The PDK used here is ASAP7 with modified .lib files: the timing, capacitance and power values were changed, while the .lef, .gds and wire RC files are unchanged. All results below are for the modified .lib, and differ from what the original PDK gives.

--- config.mk ---
export PLATFORM = asap7
export DESIGN_NAME = weight_in_ctrl_db_flat
export DESIGN_NICKNAME = d
export VERILOG_FILES = /design/src/rtl/weight_in_ctrl_db_if.sv /design/src/rtl/weight_in_ctrl_db.sv /design/src/flat_wrapper.sv
export SDC_FILE = /design/constraint.sdc
export NUM_CORES = 2
export LEC_CHECK = 0
export BUFFER_PORTS_ARGS = -buffer_cell BUFx4_ASAP7_75t_R
export CAP_MARGIN = 20
export CORE_ASPECT_RATIO = 1.75
export CORE_UTILIZATION = 62
export CORNER = TC
export CTS_BUF_LIST = BUFx2_ASAP7_75t_R
export DETAILED_ROUTE_END_ITERATION = 12
export MAX_ROUTING_LAYER = M5
export PLACE_DENSITY = 0.85
export SLEW_MARGIN = 25
export SYNTH_ARGS = -nofsm -noshare
export SYNTH_HDL_FRONTEND = slang
export SYNTH_SLANG_ARGS = --single-unit
export TC_NLDM_LIB_FILES = /design/modified/asap7sc7p5t_AO_RVT_TT_nldm_211120.lib /design/modified/asap7sc7p5t_INVBUF_RVT_TT_nldm_220122.lib /design/modified/asap7sc7p5t_OA_RVT_TT_nldm_211120.lib /design/modified/asap7sc7p5t_SIMPLE_RVT_TT_nldm_211120.lib /design/modified/asap7sc7p5t_SEQ_RVT_TT_nldm_220123.lib
--- constraint.sdc ---
# times in ps, capacitances in fF
create_clock -name CLK -period 1790 [get_ports CLK]
set_input_delay 358 -clock CLK [delete_from_list [all_inputs] [get_ports CLK]]
set_output_delay 358 -clock CLK [all_outputs]
set_load 2 [all_outputs]
--- src/rtl/weight_in_ctrl_db_if.sv ---
// Weight stream valid/ready bundle.
// master drives IN_VALID/IN_DATA, slave returns IN_READY.
interface weight_in_ctrl_db_if #(
    parameter int INPUT_WIDTH = 32
);
    logic                   IN_VALID;
    logic                   IN_READY;
    logic [INPUT_WIDTH-1:0] IN_DATA;

    modport master (
        output IN_VALID,
        output IN_DATA,
        input  IN_READY
    );

    modport slave (
        input  IN_VALID,
        input  IN_DATA,
        output IN_READY
    );
endinterface

--- src/rtl/weight_in_ctrl_db.sv ---
// Double-buffered weight loader: stream -> FIFO -> back bank, active bank -> MAC.
// Optional WEIGHT_IN_OVF_EN adds a sticky OVERFLOW flag for rejected beats.
module weight_in_ctrl_db #(
    parameter int INPUT_WIDTH = 32,
    parameter int ELEM_WIDTH  = 8,
    parameter int MAX_R       = 5,
    parameter int MAX_S       = 5,
    parameter int FIFO_DEPTH  = 16,
    parameter int CW          = $clog2(FIFO_DEPTH + 1)
) (
    input  logic                              CLK,
    input  logic                              RESET,
    input  logic                              CLEAR,
    weight_in_ctrl_db_if.slave                STRM,
    output logic [CW-1:0]                     FIFO_COUNT,
    output logic                              FIFO_EMPTY,
    output logic                              FIFO_FULL,
    input  logic [3:0]                        PARAM_R,
    input  logic [3:0]                        PARAM_S,
    input  logic                              LOAD_START,
    output logic                              LOAD_BUSY,
    output logic                              LOAD_DONE,
    output logic                              PARAM_ERR,
    output logic                              BANK_READY,
    input  logic                              SWAP,
    output logic                              ACTIVE_BANK,
    output logic [MAX_R*MAX_S*ELEM_WIDTH-1:0] RD_DATA
`ifdef WEIGHT_IN_OVF_EN
    ,
    output logic                              OVERFLOW
`endif
);

    localparam int AW = $clog2(FIFO_DEPTH);
    localparam int BW = MAX_R * MAX_S * ELEM_WIDTH;

    typedef enum logic [1:0] {
        IDLE = 2'd0,
        LOAD = 2'd1,
        DONE = 2'd2
    } state_t;

    state_t state;
    state_t state_nx;

    logic [ELEM_WIDTH-1:0] mem [FIFO_DEPTH];
    logic [AW-1:0]         wr_ptr;
    logic [AW-1:0]         rd_ptr;
    logic [CW-1:0]         count;
    logic                  push;
    logic                  pop;
    logic [ELEM_WIDTH-1:0] pop_data;

    logic       ls_q;
    logic       rise;
    logic       legal;
    logic       start_ok;
    logic       start_bad;
    logic       swap_ok;
    logic       last;
    logic [3:0] r_q;
    logic [3:0] s_q;
    logic [3:0] row;
    logic [3:0] col;
    logic [15:0] widx;

    logic [BW-1:0] bank [2];
    logic [BW-1:0] rd_q;
    logic          bank_ready;
    logic          active;
    logic          param_err;

    // Only the low ELEM_WIDTH bits of a stream word carry the element.
    logic [INPUT_WIDTH-1:0] unused_data;
    assign unused_data = STRM.IN_DATA;

    assign FIFO_COUNT    = count;
    assign FIFO_EMPTY    = (count == '0);
    assign FIFO_FULL     = (count == CW'(FIFO_DEPTH));
    assign STRM.IN_READY = ~FIFO_FULL;

    // CLEAR drops a same-cycle push and freezes the loader.
    assign push     = STRM.IN_VALID & ~FIFO_FULL & ~CLEAR;
    assign pop      = (state == LOAD) & ~FIFO_EMPTY & ~CLEAR;
    assign pop_data = mem[rd_ptr];

    assign rise  = LOAD_START & ~ls_q;
    assign legal = (PARAM_R != 4'd0) && (int'(PARAM_R) <= MAX_R) &&
                   (PARAM_S != 4'd0) && (int'(PARAM_S) <= MAX_S);

    assign start_ok  = (state == IDLE) & rise & legal & ~CLEAR;
    assign start_bad = (state == IDLE) & rise & ~legal & ~CLEAR;
    // A simultaneous legal start wins over a swap so the back bank stays coherent.
    assign swap_ok   = (state == IDLE) & SWAP & bank_ready & ~CLEAR & ~start_ok;

    assign last = (row == r_q - 4'd1) && (col == s_q - 4'd1);
    assign widx = 16'(row) * 16'(MAX_S) + 16'(col);

    assign PARAM_ERR   = param_err;
    assign BANK_READY  = bank_ready;
    assign ACTIVE_BANK = active;
    assign RD_DATA     = rd_q;

    // FIFO storage, pointers and occupancy.
    always_ff @(posedge CLK or posedge RESET) begin
        if (RESET) begin
            wr_ptr <= '0;
            rd_ptr <= '0;
            count  <= '0;
            for (int i = 0; i < FIFO_DEPTH; i++) begin
                mem[i] <= '0;
            end
        end else if (CLEAR) begin
            wr_ptr <= '0;
            rd_ptr <= '0;
            count  <= '0;
        end else begin
            if (push) begin
                mem[wr_ptr] <= STRM.IN_DATA[ELEM_WIDTH-1:0];
                wr_ptr      <= wr_ptr + 1'b1;
            end
            if (pop) begin
                rd_ptr <= rd_ptr + 1'b1;
            end
            case ({push, pop})
                2'b10:   count <= count + 1'b1;
                2'b01:   count <= count - 1'b1;
                default: count <= count;
            endcase
        end
    end

    // LOAD_START history for rising-edge detection.
    always_ff @(posedge CLK or posedge RESET) begin
        if (RESET) begin
            ls_q <= 1'b0;
        end else begin
            ls_q <= LOAD_START;
        end
    end

    // FSM state register.
    always_ff @(posedge CLK or posedge RESET) begin
        if (RESET) begin
            state <= IDLE;
        end else begin
            state <= state_nx;
        end
    end

    // FSM next-state logic.
    always_comb begin
        state_nx = state;
        if (CLEAR) begin
            state_nx = IDLE;
        end else begin
            case (state)
                IDLE:    if (start_ok) state_nx = LOAD;
                LOAD:    if (pop && last) state_nx = DONE;
                DONE:    state_nx = IDLE;
                default: state_nx = IDLE;
            endcase
        end
    end

    // FSM outputs.
    always_comb begin
        LOAD_BUSY = 1'b0;
        LOAD_DONE = 1'b0;
        case (state)
            LOAD:    LOAD_BUSY = 1'b1;
            DONE:    LOAD_DONE = 1'b1;
            default: ;
        endcase
    end

    // Load cursor, bank writes, bank ownership and error pulse.
    always_ff @(posedge CLK or posedge RESET) begin
        if (RESET) begin
            r_q        <= '0;
            s_q        <= '0;
            row        <= '0;
            col        <= '0;
            bank[0]    <= '0;
            bank[1]    <= '0;
            bank_ready <= 1'b0;
            active     <= 1'b0;
            param_err  <= 1'b0;
        end else begin
            param_err <= start_bad;
            if (CLEAR) begin
                row        <= '0;
                col        <= '0;
                bank_ready <= 1'b0;
            end else if (start_ok) begin
                r_q          <= PARAM_R;
                s_q          <= PARAM_S;
                row          <= '0;
                col          <= '0;
                bank[~active] <= '0;
                bank_ready   <= 1'b0;
            end else if (pop) begin
                bank[~active][widx*ELEM_WIDTH +: ELEM_WIDTH] <= pop_data;
                if (col == s_q - 4'd1) begin
                    col <= '0;
                    row <= row + 4'd1;
                end else begin
                    col <= col + 4'd1;
                end
                if (last) begin
                    bank_ready <= 1'b1;
                end
            end else if (swap_ok) begin
                active     <= ~active;
                bank_ready <= 1'b0;
            end
        end
    end

    // Registered view of the active bank for the MAC array.
    always_ff @(posedge CLK or posedge RESET) begin
        if (RESET) begin
            rd_q <= '0;
        end else begin
            rd_q <= bank[active];
        end
    end

`ifdef WEIGHT_IN_OVF_EN
    // Sticky flag for beats offered while the FIFO is full.
    always_ff @(posedge CLK or posedge RESET) begin
        if (RESET) begin
            OVERFLOW <= 1'b0;
        end else if (CLEAR) begin
            OVERFLOW <= 1'b0;
        end else if (STRM.IN_VALID && FIFO_FULL) begin
            OVERFLOW <= 1'b1;
        end
    end
`endif

endmodule

--- src/flat_wrapper.sv ---
// flat-port wrapper written by rule: the top's interface ports become plain ports
module weight_in_ctrl_db_flat 
#(
    parameter int INPUT_WIDTH = 32,
    parameter int ELEM_WIDTH  = 8,
    parameter int MAX_R       = 5,
    parameter int MAX_S       = 5,
    parameter int FIFO_DEPTH  = 16,
    parameter int CW          = $clog2(FIFO_DEPTH + 1)
)
  (CLK, RESET, CLEAR, FIFO_COUNT, FIFO_EMPTY, FIFO_FULL, PARAM_R, PARAM_S, LOAD_START, LOAD_BUSY, LOAD_DONE, PARAM_ERR, BANK_READY, SWAP, ACTIVE_BANK, RD_DATA, STRM_IN_VALID, STRM_IN_DATA, STRM_IN_READY);
  weight_in_ctrl_db_if #(.INPUT_WIDTH(INPUT_WIDTH)) STRM_i ();
  input  logic CLK;
  input  logic RESET;
  input  logic CLEAR;
  output logic [CW-1:0] FIFO_COUNT;
  output logic FIFO_EMPTY;
  output logic FIFO_FULL;
  input  logic [3:0] PARAM_R;
  input  logic [3:0] PARAM_S;
  input  logic LOAD_START;
  output logic LOAD_BUSY;
  output logic LOAD_DONE;
  output logic PARAM_ERR;
  output logic BANK_READY;
  input  logic SWAP;
  output logic ACTIVE_BANK;
  output logic [MAX_R*MAX_S*ELEM_WIDTH-1:0] RD_DATA;
  input wire logic [$bits(STRM_i.IN_VALID)-1:0] STRM_IN_VALID;
  input wire logic [$bits(STRM_i.IN_DATA)-1:0] STRM_IN_DATA;
  output wire logic [$bits(STRM_i.IN_READY)-1:0] STRM_IN_READY;
  assign STRM_i.IN_VALID = STRM_IN_VALID;
  assign STRM_i.IN_DATA = STRM_IN_DATA;
  assign STRM_IN_READY = STRM_i.IN_READY;
  weight_in_ctrl_db #(.INPUT_WIDTH(INPUT_WIDTH), .ELEM_WIDTH(ELEM_WIDTH), .MAX_R(MAX_R), .MAX_S(MAX_S), .FIFO_DEPTH(FIFO_DEPTH), .CW(CW)) u_core (.CLK(CLK), .RESET(RESET), .CLEAR(CLEAR), .STRM(STRM_i), .FIFO_COUNT(FIFO_COUNT), .FIFO_EMPTY(FIFO_EMPTY), .FIFO_FULL(FIFO_FULL), .PARAM_R(PARAM_R), .PARAM_S(PARAM_S), .LOAD_START(LOAD_START), .LOAD_BUSY(LOAD_BUSY), .LOAD_DONE(LOAD_DONE), .PARAM_ERR(PARAM_ERR), .BANK_READY(BANK_READY), .SWAP(SWAP), .ACTIVE_BANK(ACTIVE_BANK), .RD_DATA(RD_DATA));
endmodule
--- asap7_excerpts/config.mk ---
# Some lines of asap7/config.mk
# A value set with ?= is a default, which the design's own settings replace.
export DONT_USE_CELLS          = *x1p*_ASAP7* *xp*_ASAP7*
export DONT_USE_CELLS          += SDF* ICG*
export IO_PLACER_H             ?= M4
export IO_PLACER_V             ?= M5
export PLACE_DENSITY ?= 0.60
export MIN_ROUTING_LAYER       ?= M2
export MIN_CLK_ROUTING_LAYER   ?= M4
export MAX_ROUTING_LAYER       ?= M7
--- asap7_excerpts/tech.lef ---
# Some lines of asap7/lef/asap7_tech_1x_201209.lef
LAYER M1
  TYPE ROUTING ;
  DIRECTION VERTICAL ;
  PITCH 0.036 ;
  WIDTH 0.018 ;
END M1
LAYER M2
  TYPE ROUTING ;
  DIRECTION HORIZONTAL ;
  WIDTH 0.018 ;
  PITCH 0.045 0.036 ;
END M2
LAYER M3
  TYPE ROUTING ;
  DIRECTION VERTICAL ;
  PITCH 0.036 ;
  WIDTH 0.018 ;
END M3
LAYER M4
  TYPE ROUTING ;
  DIRECTION HORIZONTAL ;
  PITCH 0.048 ;
  WIDTH 0.024 ;
END M4
LAYER M5
  TYPE ROUTING ;
  DIRECTION VERTICAL ;
  PITCH 0.048 ;
  WIDTH 0.024 ;
END M5
LAYER M6
  TYPE ROUTING ;
  DIRECTION HORIZONTAL ;
  PITCH 0.064 ;
  WIDTH 0.032 ;
END M6
LAYER M7
  TYPE ROUTING ;
  DIRECTION VERTICAL ;
  PITCH 0.064 ;
  WIDTH 0.032 ;
  TYPE ROUTING ;
  DIRECTION VERTICAL ;
END M7
# Some lines of asap7/lef/asap7sc7p5t_28_R_1x_220121a.lef
SITE asap7sc7p5t
  CLASS CORE ;
  SIZE 0.054 BY 0.270 ;
END asap7sc7p5t
--- asap7_excerpts/setRC.tcl ---
# Some lines of asap7/setRC.tcl
# kohm/um and fF/um, for estimates until the routed wires are extracted.
set_layer_rc -layer M2 -resistance 4.62311E-02 -capacitance 1.84542E-01
set_layer_rc -layer M3 -resistance 3.63251E-02 -capacitance 1.53955E-01
set_layer_rc -layer M4 -resistance 2.03083E-02 -capacitance 1.89434E-01
set_layer_rc -layer M5 -resistance 1.93005E-02 -capacitance 1.71593E-01
set_layer_rc -layer M6 -resistance 1.18619E-02 -capacitance 1.76146E-01
set_layer_rc -layer M7 -resistance 1.25311E-02 -capacitance 1.47030E-01
set_wire_rc -signal -resistance 3.23151E-02 -capacitance 1.73323E-01
set_wire_rc -clock -resistance 5.13971E-02 -capacitance 1.44549E-01
--- asap7_excerpts/modified/cells.lib ---
/* modified .lib (not the original values) */
/* Excerpt of the modified library that the flow read. It holds, for a selection of cell families,
   the type with the most instances after synthesis. Some cells of the worst setup path after layout
   are included. Some of that path's arcs have their delay table, with only the index points near
   the path's slews and loads. Further tables are examples, with their first few index points only.
   All files have the units and conditions of the first. Other cells, attributes and tables are
   omitted. */
/* /design/modified/asap7sc7p5t_AO_RVT_TT_nldm_211120.lib (modified) */
library (asap7sc7p5t_AO_RVT_TT_nldm_211120) {
  delay_model : table_lookup;
  capacitive_load_unit (1,ff);
  leakage_power_unit : "1pW";
  time_unit : "1ps";
  voltage_unit : "1V";
  nom_voltage : 0.7;
  lu_table_template (delay_template_7x7_x1) {
    variable_1 : input_net_transition;
    variable_2 : total_output_net_capacitance;
  }
  cell (AOI21x1_ASAP7_75t_R) {
    area : 0.11664;
    leakage_power () {
      value : 232.335;
    }
    pin (Y) {
      direction : output;
      function : "(!A1 * !B) + (!A2 * !B)";
      max_capacitance : 23.04;
      timing () {
        related_pin : "A1";
        timing_sense : negative_unate;
        timing_type : combinational;
        cell_rise (delay_template_7x7_x1) {
          index_1 ("5, 10, 20");
          index_2 ("0.36, 0.72");
          values ( \
            "7.40159, 8.78578", \
            "8.53137, 9.90243", \
            "10.2171, 11.8676" \
          );
        }
      }
    }
    pin (A1) {
      direction : input;
      capacitance : 1.20152;
      rise_capacitance : 1.18674;
      fall_capacitance : 1.20152;
    }
    pin (A2) {
      direction : input;
      capacitance : 1.04035;
      rise_capacitance : 1.04035;
      fall_capacitance : 1.03946;
    }
    pin (B) {
      direction : input;
      capacitance : 1.22512;
      rise_capacitance : 1.22512;
      fall_capacitance : 1.22299;
    }
  }
}
/* /design/modified/asap7sc7p5t_INVBUF_RVT_TT_nldm_220122.lib (modified) */
library (asap7sc7p5t_INVBUF_RVT_TT_nldm_211120) {
  lu_table_template (delay_template_7x7_x1) {
    variable_1 : input_net_transition;
    variable_2 : total_output_net_capacitance;
  }
  cell (BUFx2_ASAP7_75t_R) {
    area : 0.0729;
    leakage_power () {
      value : 248.295;
    }
    pin (Y) {
      direction : output;
      function : "A";
      max_capacitance : 92.16;
    }
    pin (A) {
      direction : input;
      capacitance : 0.609078;
      rise_capacitance : 0.609078;
      fall_capacitance : 0.609022;
    }
  }
  cell (BUFx4_ASAP7_75t_R) {
    area : 0.10206;
    pin (Y) {
      direction : output;
      function : "A";
      max_capacitance : 184.32;
      timing () {
        related_pin : "A";
        timing_sense : positive_unate;
        timing_type : combinational;
        cell_fall (delay_template_7x7_x1) {
          index_1 ("40, 80, 160");
          index_2 ("2.88, 5.76, 11.52");
          values ( \
            "36.5769, 39.9921, 45.568", \
            "47.9117, 51.5398, 57.3214", \
            "63.4039, 67.451, 73.6773" \
          );
        }
      }
    }
    pin (A) {
      direction : input;
      capacitance : 0.614176;
      rise_capacitance : 0.614176;
      fall_capacitance : 0.613997;
    }
  }
  cell (INVx1_ASAP7_75t_R) {
    area : 0.04374;
    leakage_power () {
      value : 95.667;
    }
    pin (Y) {
      direction : output;
      function : "!A";
      max_capacitance : 46.08;
    }
    pin (A) {
      direction : input;
      capacitance : 0.489743;
      rise_capacitance : 0.489743;
      fall_capacitance : 0.489521;
    }
  }
  cell (INVx4_ASAP7_75t_R) {
    area : 0.08748;
    pin (Y) {
      direction : output;
      function : "!A";
      max_capacitance : 184.32;
      timing () {
        related_pin : "A";
        timing_sense : negative_unate;
        timing_type : combinational;
        cell_fall (delay_template_7x7_x1) {
          index_1 ("160, 320");
          index_2 ("23.04, 46.08");
          values ( \
            "44.0413, 64.4844", \
            "59.2553, 87.0261" \
          );
        }
      }
    }
    pin (A) {
      direction : input;
      capacitance : 1.8458;
      rise_capacitance : 1.84552;
      fall_capacitance : 1.8458;
    }
  }
}
/* /design/modified/asap7sc7p5t_OA_RVT_TT_nldm_211120.lib (modified) */
library (asap7sc7p5t_OA_RVT_TT_nldm_211120) {
  lu_table_template (delay_template_7x7_x1) {
    variable_1 : input_net_transition;
    variable_2 : total_output_net_capacitance;
  }
  power_lut_template (power_template_7x7_x1) {
    variable_1 : input_transition_time;
    variable_2 : total_output_net_capacitance;
  }
  cell (OA21x2_ASAP7_75t_R) {
    area : 0.10206;
    leakage_power () {
      value : 291.628;
    }
    pin (Y) {
      direction : output;
      function : "(A1 * B) + (A2 * B)";
      max_capacitance : 92.16;
      timing () {
        related_pin : "A1";
        timing_sense : positive_unate;
        timing_type : combinational;
        cell_rise (delay_template_7x7_x1) {
          index_1 ("5, 10, 20");
          index_2 ("1.44, 2.88, 5.76");
          values ( \
            "12.8313, 15.0747, 18.9686", \
            "13.7565, 15.9984, 19.8875", \
            "15.7702, 17.9781, 21.874" \
          );
        }
      }
      internal_power () {
        related_pin : "B";
        when : "(!A1 * A2)";
        rise_power (power_template_7x7_x1) {
          index_1 ("5, 10");
          index_2 ("1.44, 2.88");
          values ( \
            "0.202526, 0.212313", \
            "0.198208, 0.2077" \
          );
        }
      }
    }
    pin (A1) {
      direction : input;
      capacitance : 0.621246;
      rise_capacitance : 0.612802;
      fall_capacitance : 0.621246;
    }
    pin (A2) {
      direction : input;
      capacitance : 0.655078;
      rise_capacitance : 0.653995;
      fall_capacitance : 0.655078;
    }
    pin (B) {
      direction : input;
      capacitance : 0.641372;
      rise_capacitance : 0.641372;
      fall_capacitance : 0.632924;
    }
  }
}
/* /design/modified/asap7sc7p5t_SIMPLE_RVT_TT_nldm_211120.lib (modified) */
library (asap7sc7p5t_SIMPLE_RVT_TT_nldm_211120) {
  lu_table_template (delay_template_7x7_x1) {
    variable_1 : input_net_transition;
    variable_2 : total_output_net_capacitance;
  }
  power_lut_template (power_template_7x7_x1) {
    variable_1 : input_transition_time;
    variable_2 : total_output_net_capacitance;
  }
  cell (AND2x2_ASAP7_75t_R) {
    area : 0.08748;
    leakage_power () {
      value : 325.036;
    }
    pin (Y) {
      direction : output;
      function : "(A * B)";
      max_capacitance : 92.16;
      timing () {
        related_pin : "A";
        timing_sense : positive_unate;
        timing_type : combinational;
        cell_rise (delay_template_7x7_x1) {
          index_1 ("5, 10");
          index_2 ("1.44, 2.88");
          values ( \
            "14.1276, 16.7327", \
            "15.0082, 17.6054" \
          );
        }
      }
    }
    pin (A) {
      direction : input;
      capacitance : 0.43016;
      rise_capacitance : 0.43016;
      fall_capacitance : 0.418392;
    }
    pin (B) {
      direction : input;
      capacitance : 0.468427;
      rise_capacitance : 0.468162;
      fall_capacitance : 0.468427;
    }
  }
  cell (FAx1_ASAP7_75t_R) {
    area : 0.20412;
    leakage_power () {
      value : 256.749;
    }
    pin (CON) {
      direction : output;
      function : "(!A * !B) + (!A * !CI) + (!B * !CI)";
      max_capacitance : 46.08;
      timing () {
        related_pin : "A";
        timing_sense : negative_unate;
        timing_type : combinational;
        cell_rise (delay_template_7x7_x1) {
          index_1 ("5, 10, 20");
          index_2 ("0.72, 1.44, 2.88");
          values ( \
            "12.8233, 16.585, 24.0672", \
            "13.8915, 17.6891, 25.1621", \
            "15.8028, 19.5956, 27.0984" \
          );
        }
      }
    }
    pin (SN) {
      direction : output;
      function : "(A * B * !CI) + (A * !B * CI) + (!A * B * CI) + (!A * !B * !CI)";
      max_capacitance : 46.08;
    }
    pin (A) {
      direction : input;
      capacitance : 1.58946;
      rise_capacitance : 1.58626;
      fall_capacitance : 1.58946;
    }
    pin (B) {
      direction : input;
      capacitance : 1.73714;
      rise_capacitance : 1.7364;
      fall_capacitance : 1.73714;
    }
    pin (CI) {
      direction : input;
      capacitance : 1.30018;
      rise_capacitance : 1.2983;
      fall_capacitance : 1.30018;
    }
  }
  cell (NAND2x1_ASAP7_75t_R) {
    area : 0.08748;
    leakage_power () {
      value : 193.419;
    }
    pin (Y) {
      direction : output;
      function : "(!A) + (!B)";
      max_capacitance : 46.08;
      timing () {
        related_pin : "A";
        timing_sense : negative_unate;
        timing_type : combinational;
        cell_rise (delay_template_7x7_x1) {
          index_1 ("5, 10");
          index_2 ("0.72, 1.44, 2.88");
          values ( \
            "6.22626, 8.00478, 11.4737", \
            "7.2555, 9.0924, 12.5497" \
          );
        }
      }
      internal_power () {
        related_pin : "B";
        rise_power (power_template_7x7_x1) {
          index_1 ("5, 10");
          index_2 ("0.72, 1.44, 2.88");
          values ( \
            "0.275331, 0.286283, 0.295154", \
            "0.264499, 0.27308, 0.283006" \
          );
        }
      }
    }
    pin (A) {
      direction : input;
      capacitance : 0.940674;
      rise_capacitance : 0.940674;
      fall_capacitance : 0.906272;
    }
    pin (B) {
      direction : input;
      capacitance : 0.940814;
      rise_capacitance : 0.939401;
      fall_capacitance : 0.940814;
    }
  }
  cell (NOR2x1_ASAP7_75t_R) {
    area : 0.08748;
    leakage_power () {
      value : 146.072;
    }
    pin (Y) {
      direction : output;
      function : "(!A * !B)";
      max_capacitance : 46.08;
      timing () {
        related_pin : "A";
        timing_sense : negative_unate;
        timing_type : combinational;
        cell_rise (delay_template_7x7_x1) {
          index_1 ("5, 10, 20");
          index_2 ("0.72, 1.44");
          values ( \
            "8.35653, 10.8827", \
            "9.71036, 12.2565", \
            "11.8598, 14.693" \
          );
        }
      }
    }
    pin (A) {
      direction : input;
      capacitance : 1.04141;
      rise_capacitance : 1.00229;
      fall_capacitance : 1.04141;
    }
    pin (B) {
      direction : input;
      capacitance : 1.05787;
      rise_capacitance : 1.05787;
      fall_capacitance : 1.0553;
    }
  }
  cell (OR3x1_ASAP7_75t_R) {
    area : 0.08748;
    leakage_power () {
      value : 178.804;
    }
    pin (Y) {
      direction : output;
      function : "(A) + (B) + (C)";
      max_capacitance : 46.08;
      timing () {
        related_pin : "A";
        timing_sense : positive_unate;
        timing_type : combinational;
        cell_rise (delay_template_7x7_x1) {
          index_1 ("5, 10, 20");
          index_2 ("0.72, 1.44");
          values ( \
            "13.4377, 16.5286", \
            "15.1302, 18.2152", \
            "18.034, 21.1265" \
          );
        }
      }
    }
    pin (A) {
      direction : input;
      capacitance : 0.526443;
      rise_capacitance : 0.526443;
      fall_capacitance : 0.524577;
    }
    pin (B) {
      direction : input;
      capacitance : 0.492225;
      rise_capacitance : 0.482151;
      fall_capacitance : 0.492225;
    }
    pin (C) {
      direction : input;
      capacitance : 0.49248;
      rise_capacitance : 0.481466;
      fall_capacitance : 0.49248;
    }
  }
  cell (TIEHIx1_ASAP7_75t_R) {
    area : 0.04374;
    leakage_power () {
      value : 2.26223;
    }
    pin (H) {
      direction : output;
      function : "1";
    }
  }
  cell (XNOR2x2_ASAP7_75t_R) {
    area : 0.16038;
    leakage_power () {
      value : 307.498;
    }
    pin (Y) {
      direction : output;
      function : "(A * B) + (!A * !B)";
      max_capacitance : 92.16;
      timing () {
        related_pin : "A";
        timing_sense : positive_unate;
        timing_type : combinational;
        when : "B";
        cell_rise (delay_template_7x7_x1) {
          index_1 ("5, 10, 20");
          index_2 ("1.44, 2.88");
          values ( \
            "16.3112, 19.0639", \
            "17.1712, 19.9236", \
            "18.8458, 21.589" \
          );
        }
      }
    }
    pin (A) {
      direction : input;
      capacitance : 0.758671;
      rise_capacitance : 0.755347;
      fall_capacitance : 0.758671;
    }
    pin (B) {
      direction : input;
      capacitance : 0.733471;
      rise_capacitance : 0.733471;
      fall_capacitance : 0.651901;
    }
  }
}
/* /design/modified/asap7sc7p5t_SEQ_RVT_TT_nldm_220123.lib (modified) */
library (asap7sc7p5t_SEQ_RVT_TT_nldm_220123) {
  lu_table_template (delay_template_7x7) {
    variable_1 : input_net_transition;
    variable_2 : total_output_net_capacitance;
  }
  power_lut_template (passive_power_template_7x1) {
    variable_1 : input_transition_time;
  }
  cell (DFFASRHQNx1_ASAP7_75t_R) {
    area : 0.37908;
    leakage_power () {
      value : 412.634;
    }
    pin (QN) {
      direction : output;
      function : "IQN";
      max_capacitance : 46.08;
      timing () {
        related_pin : "CLK";
        timing_sense : non_unate;
        timing_type : rising_edge;
        cell_rise (delay_template_7x7) {
          index_1 ("20, 40, 80");
          index_2 ("23.04, 46.08");
          values ( \
            "98.7795, 157.235", \
            "102.435, 160.696", \
            "107.484, 165.86" \
          );
        }
      }
    }
    pin (CLK) {
      direction : input;
      capacitance : 0.356432;
      rise_capacitance : 0.356432;
      fall_capacitance : 0.355044;
      internal_power () {
        when : "(!D * !RESETN * !SETN * !QN)";
        rise_power (passive_power_template_7x1) {
          index_1 ("5, 10, 20");
          values ( \
            "0.37649, 0.372392, 0.365511" \
          );
        }
      }
    }
    pin (D) {
      direction : input;
      capacitance : 0.432493;
      rise_capacitance : 0.432493;
      fall_capacitance : 0.430241;
    }
    pin (RESETN) {
      direction : input;
      capacitance : 0.569638;
      rise_capacitance : 0.569638;
      fall_capacitance : 0.567739;
    }
    pin (SETN) {
      direction : input;
      capacitance : 0.831176;
      rise_capacitance : 0.829475;
      fall_capacitance : 0.831176;
    }
    ff (IQN,IQNN) {
      clear : "!SETN";
      clocked_on : "CLK";
      next_state : "!D";
      preset : "!RESETN";
    }
  }
}
# results with the modified .lib
# Use of the excerpt's cells after synthesis
[synth_cell_usage]
columns = ["cell_type", "n", "area_um2"]
rows = [
  ["DFFASRHQNx1", 763, 289.238],
  ["INVx1", 439, 19.202],
  ["NAND2x1", 349, 30.531],
  ["OA21x2", 263, 26.842],
  ["BUFx2", 228, 16.621],
  ["AND2x2", 130, 11.372],
  ["AOI21x1", 103, 12.014],
  ["NOR2x1", 88, 7.698],
  ["OR3x1", 66, 5.774],
  ["XNOR2x2", 25, 4.010],
  ["FAx1", 5, 1.021],
  ["TIEHIx1", 1, 0.044],
  ["other types (32)", 756, 91.315],
  ["total", 3216, 515.680],
]

# Worst setup path after layout, arc by arc
# Loads are pin plus wire capacitance. Wire resistance can move a delay away from a plain table lookup.
[layout_launch]
kind = "reg-to-output"
launch_clock_arrival_ps = 126.4
[layout_arcs]
columns = ["cell_type", "pins", "edges", "input_wire_delay_ps", "in_slew_ps", "fanout", "output_load_fF", "cell_delay_ps"]
rows = [
  ["DFFASRHQNx1", "CLK->QN", "rise->rise", 0.0, 28.1, 40, 29.44, 109.8],
  ["INVx4", "A->Y", "rise->fall", 1.1, 185.1, 41, 43.97, 46.5],
  ["BUFx4", "A->Y", "fall->fall", 38.1, 156.8, 1, 2.11, 61.7],
]
[layout_path_end]
t_arrival_ps = 383.8
t_required_ps = 1432.0
path_slack_ps = 1048.2

# results with the modified .lib
==> results by group <==
Status
  – Status: completed

Die
  – # rows: 141
  – Die height: 40.15 um
  – Die width: 23.80 um
  – Die footprint: 955.6 um2
  – Core ar.: 828.5 um2
  – Initial Util: 0.6224
  – IO Count: 259

Power
  – Worst vdd ir: 1.327 mV
  – Cell area power density: 2208 nW/um2
  – Static leakage: 710.0 nW

GRT
  – Largest net degree at the start of global routing: 199
  – GRT overflow: 0
  – First-pass GRT wire length: 17230 um
  – Total global-route track usage: 0.1874
  – Number of global-route vias before repair: 30000

Finish
  – Area Growth Syn to Fin: 12.04%
  – Fin cells: 4432
  – ANT cells: 0
  – Share of cells above drive strength 1: 0.2306
  – Finished Core Util: 0.6974
  – Final-layout fill cell count: 3949
  – Final-stage net count: 4135

Logic synthesis
  – Mapped cell area: 515.7 um2
  – Count leader, synth: DFFASRHQNx1
  – Mapped Cells: 3216
  – Synth top area share: 0.5609
  – Async SR Flop Fraction: 1.000
  – Count of state elements after synthesis: 763
  – Library cells used by synthesis: 44
  – Synth Flop Type: DFFASRHQNx1
  – Dominant cells by area after synthesis: DFFASRHQNx1 (56%), OAI22x1 (6.0%), NAND2x1 (5.9%)
  – Yosys top cell by area: DFFASRHQNx1
  – Synth top cells by count: DFFASRHQNx1 (763), INVx1 (439), NAND2x1 (349)
  – Synth Area per Inst: 0.1603 um2
  – Seq/Total Area, Yosys: 0.5609
  – Ys Warns: 1

Detailed routing
  – Initial drt markers: 1026
  – Total Wirelength: 11470 um
  – DRT Pass-1 Iters: 6
  – Remaining DRCs: 0
  – DR WL/cell: 2.587 um
  – Vias per inst: 7.674
  – ANT nets after route: 0
  – Via count: 34010

CTS
  – Clk sinks: 763
  – CTS tree: done
  – Post-CTS sizing: 0
  – Hold buffer count at cts: 0
  – Post-CTS setup buffers: 0
  – Clock buffer depth: 3
  – Later-pin clock latency in the skew report: 128 ps
  – Total CTS buffers: 89
  – H-tree lvl count: 3
  – CTS clk-pin slew, worst paths: 28 ps
  – CTS root buffer: BUFx2

Critical path
  – Worst r2r src: u_core.row[3]
  – CP Class: flip-flop to primary output
  – CP max FO: 41
  – CP startpoint: u_core.ACTIVE_BANK
  – Worst setup EP type: primary output
  – CP startpoint kind: flip-flop
  – CP arrival: 384 ps
  – Critical Path RT: 1432 ps

Timing
  – RSZ-0062 raised after global routing: no
  – Slew of the pin with the lowest slew margin: 237.5 ps
  – Final WS setup: 1048 ps
  – Final number of setup-violating endpoints: 0
  – Setup TNS: 0 ps
  – Maximum clock rate: 1348 MHz
  – Final worst path period share: 0.4144
  – Final min period: 741.8 ps
  – Final hold vios: 0
  – Slew Limit Fails: 0
  – Rel. slew slack: 0.2578
  – Layout Skew: 16.27 ps

Place
  – DP Cell Count: 4270
  – Port buffer count: 234
  – Pre-CTS setup slack: 1026 ps
  – Post-DP HPWL: 7854 um
  – Final GP Congestion: 0.6914

Min path
  – Hold path startpoint: u_core.bank[153]
  – Hold Crit Class: flip-flop to flip-flop

Run
  – Max cap viols: 0
## layer usage
| layer | vias up | wire (um) | track usage |
|---|---|---|---|
| M1 | 11750 | - | - |
| M2 | 18950 | 3179 | 0.3100 |
| M3 | 3010 | 6444 | 0.3308 |
| M4 | 308 | 1528 | 0.02704 |
| M5 | 0 | 314 | 0.03069 |
| M6 | 0 | 0 | - |
| M7 | - | 0 | - |
## power by group
| group | switching, mW | internal, mW |
|---|---|---|
| clock | 0.145 | 0.120 |
| combinational | 0.130 | 0.150 |
| sequential | 0.0391 | 0.690 |
## flip-flops by register name, indices dropped and copies added, names as in the netlist, 5 cells and up
name,flops
u_core.FIFO_COUNT,5
u_core.RD_DATA,200
u_core.mem,128
u_core.bank,400
## layout make-up
| cell class | count | area (um2) | share of cell area |
|---|---|---|---|
| tie cells | 763 | 33.37 | 0.05776 |
| clock inverters | 46 | 2.449 | 0.004239 |
| clock buffers | 111 | 8.092 | 0.01401 |
| flip-flops and latches | 763 | 289.2 | 0.5006 |
| repair buffers | 255 | 27.76 | 0.04805 |
| well taps | 282 | 8.223 | 0.01423 |
| multi-input cells | 1773 | 189.4 | 0.3277 |
| inverters | 439 | 19.29 | 0.03339 |
## path summary, 6_finish.rpt
check                                 endpoint  slack [ps]  depth (start not counted)
max                                ACTIVE_BANK        1048                          2
min                        u_core.RD_DATA[153]          29                          1
max reg2reg                   u_core.bank[324]        1085                         10
min reg2reg                u_core.RD_DATA[153]          29                          1
max in group asynchronous     u_core.bank[233]        1102                          6
min in group asynchronous  u_core.RD_DATA[192]         259                          2
## cells by family after synthesis
group,Yosys count,share of synthesized area
compound gates,928,0.2130
simple gates,807,0.1419
flops,763,0.5609
buf+inv,679,0.07184
xor+xnor,32,0.01001
fa+ha+maj,6,0.002234
other cells,1,0.00008482
## critical path: stages, from the launching register on
cell and delay [ps]:
DFFASRHQNx1 110, INVx4 47, BUFx4 62
## cell usage in the layout (no fill, tap or decap), types with 8 or more instances in the layout
cell type,instances
AND2x2,130
AND3x1,53
AND4x1,17
AND5x1,11
AO21x1,97
AO22x1,39
AO22x2,12
AO32x1,85
AOI21x1,103
BUFx2,111
BUFx3,11
BUFx4,234
DFFASRHQNx1,763
INVx1,463
INVx2,14
NAND2x1,349
NOR2x1,88
OA211x2,71
OA21x2,263
OA22x2,8
OAI21x1,24
OAI22x1,211
OR2x2,37
OR3x1,66
OR4x1,24
OR5x1,15
TIEHIx1,763
XNOR2x2,25
## through the flow
stage	instance area (um2)	total power [mW]	hold slack [ps]
after floorplan	549.0	0.9507	32.87
after global placement	565.2	1.019	33.54
after detailed placement	565.2	1.022	33.99
after CTS	575.7	1.268	28.81
after global routing	577.8	1.302	30.16
final	577.8	1.275	28.79
No activity file was read; power rests on OpenSTA's default activity.
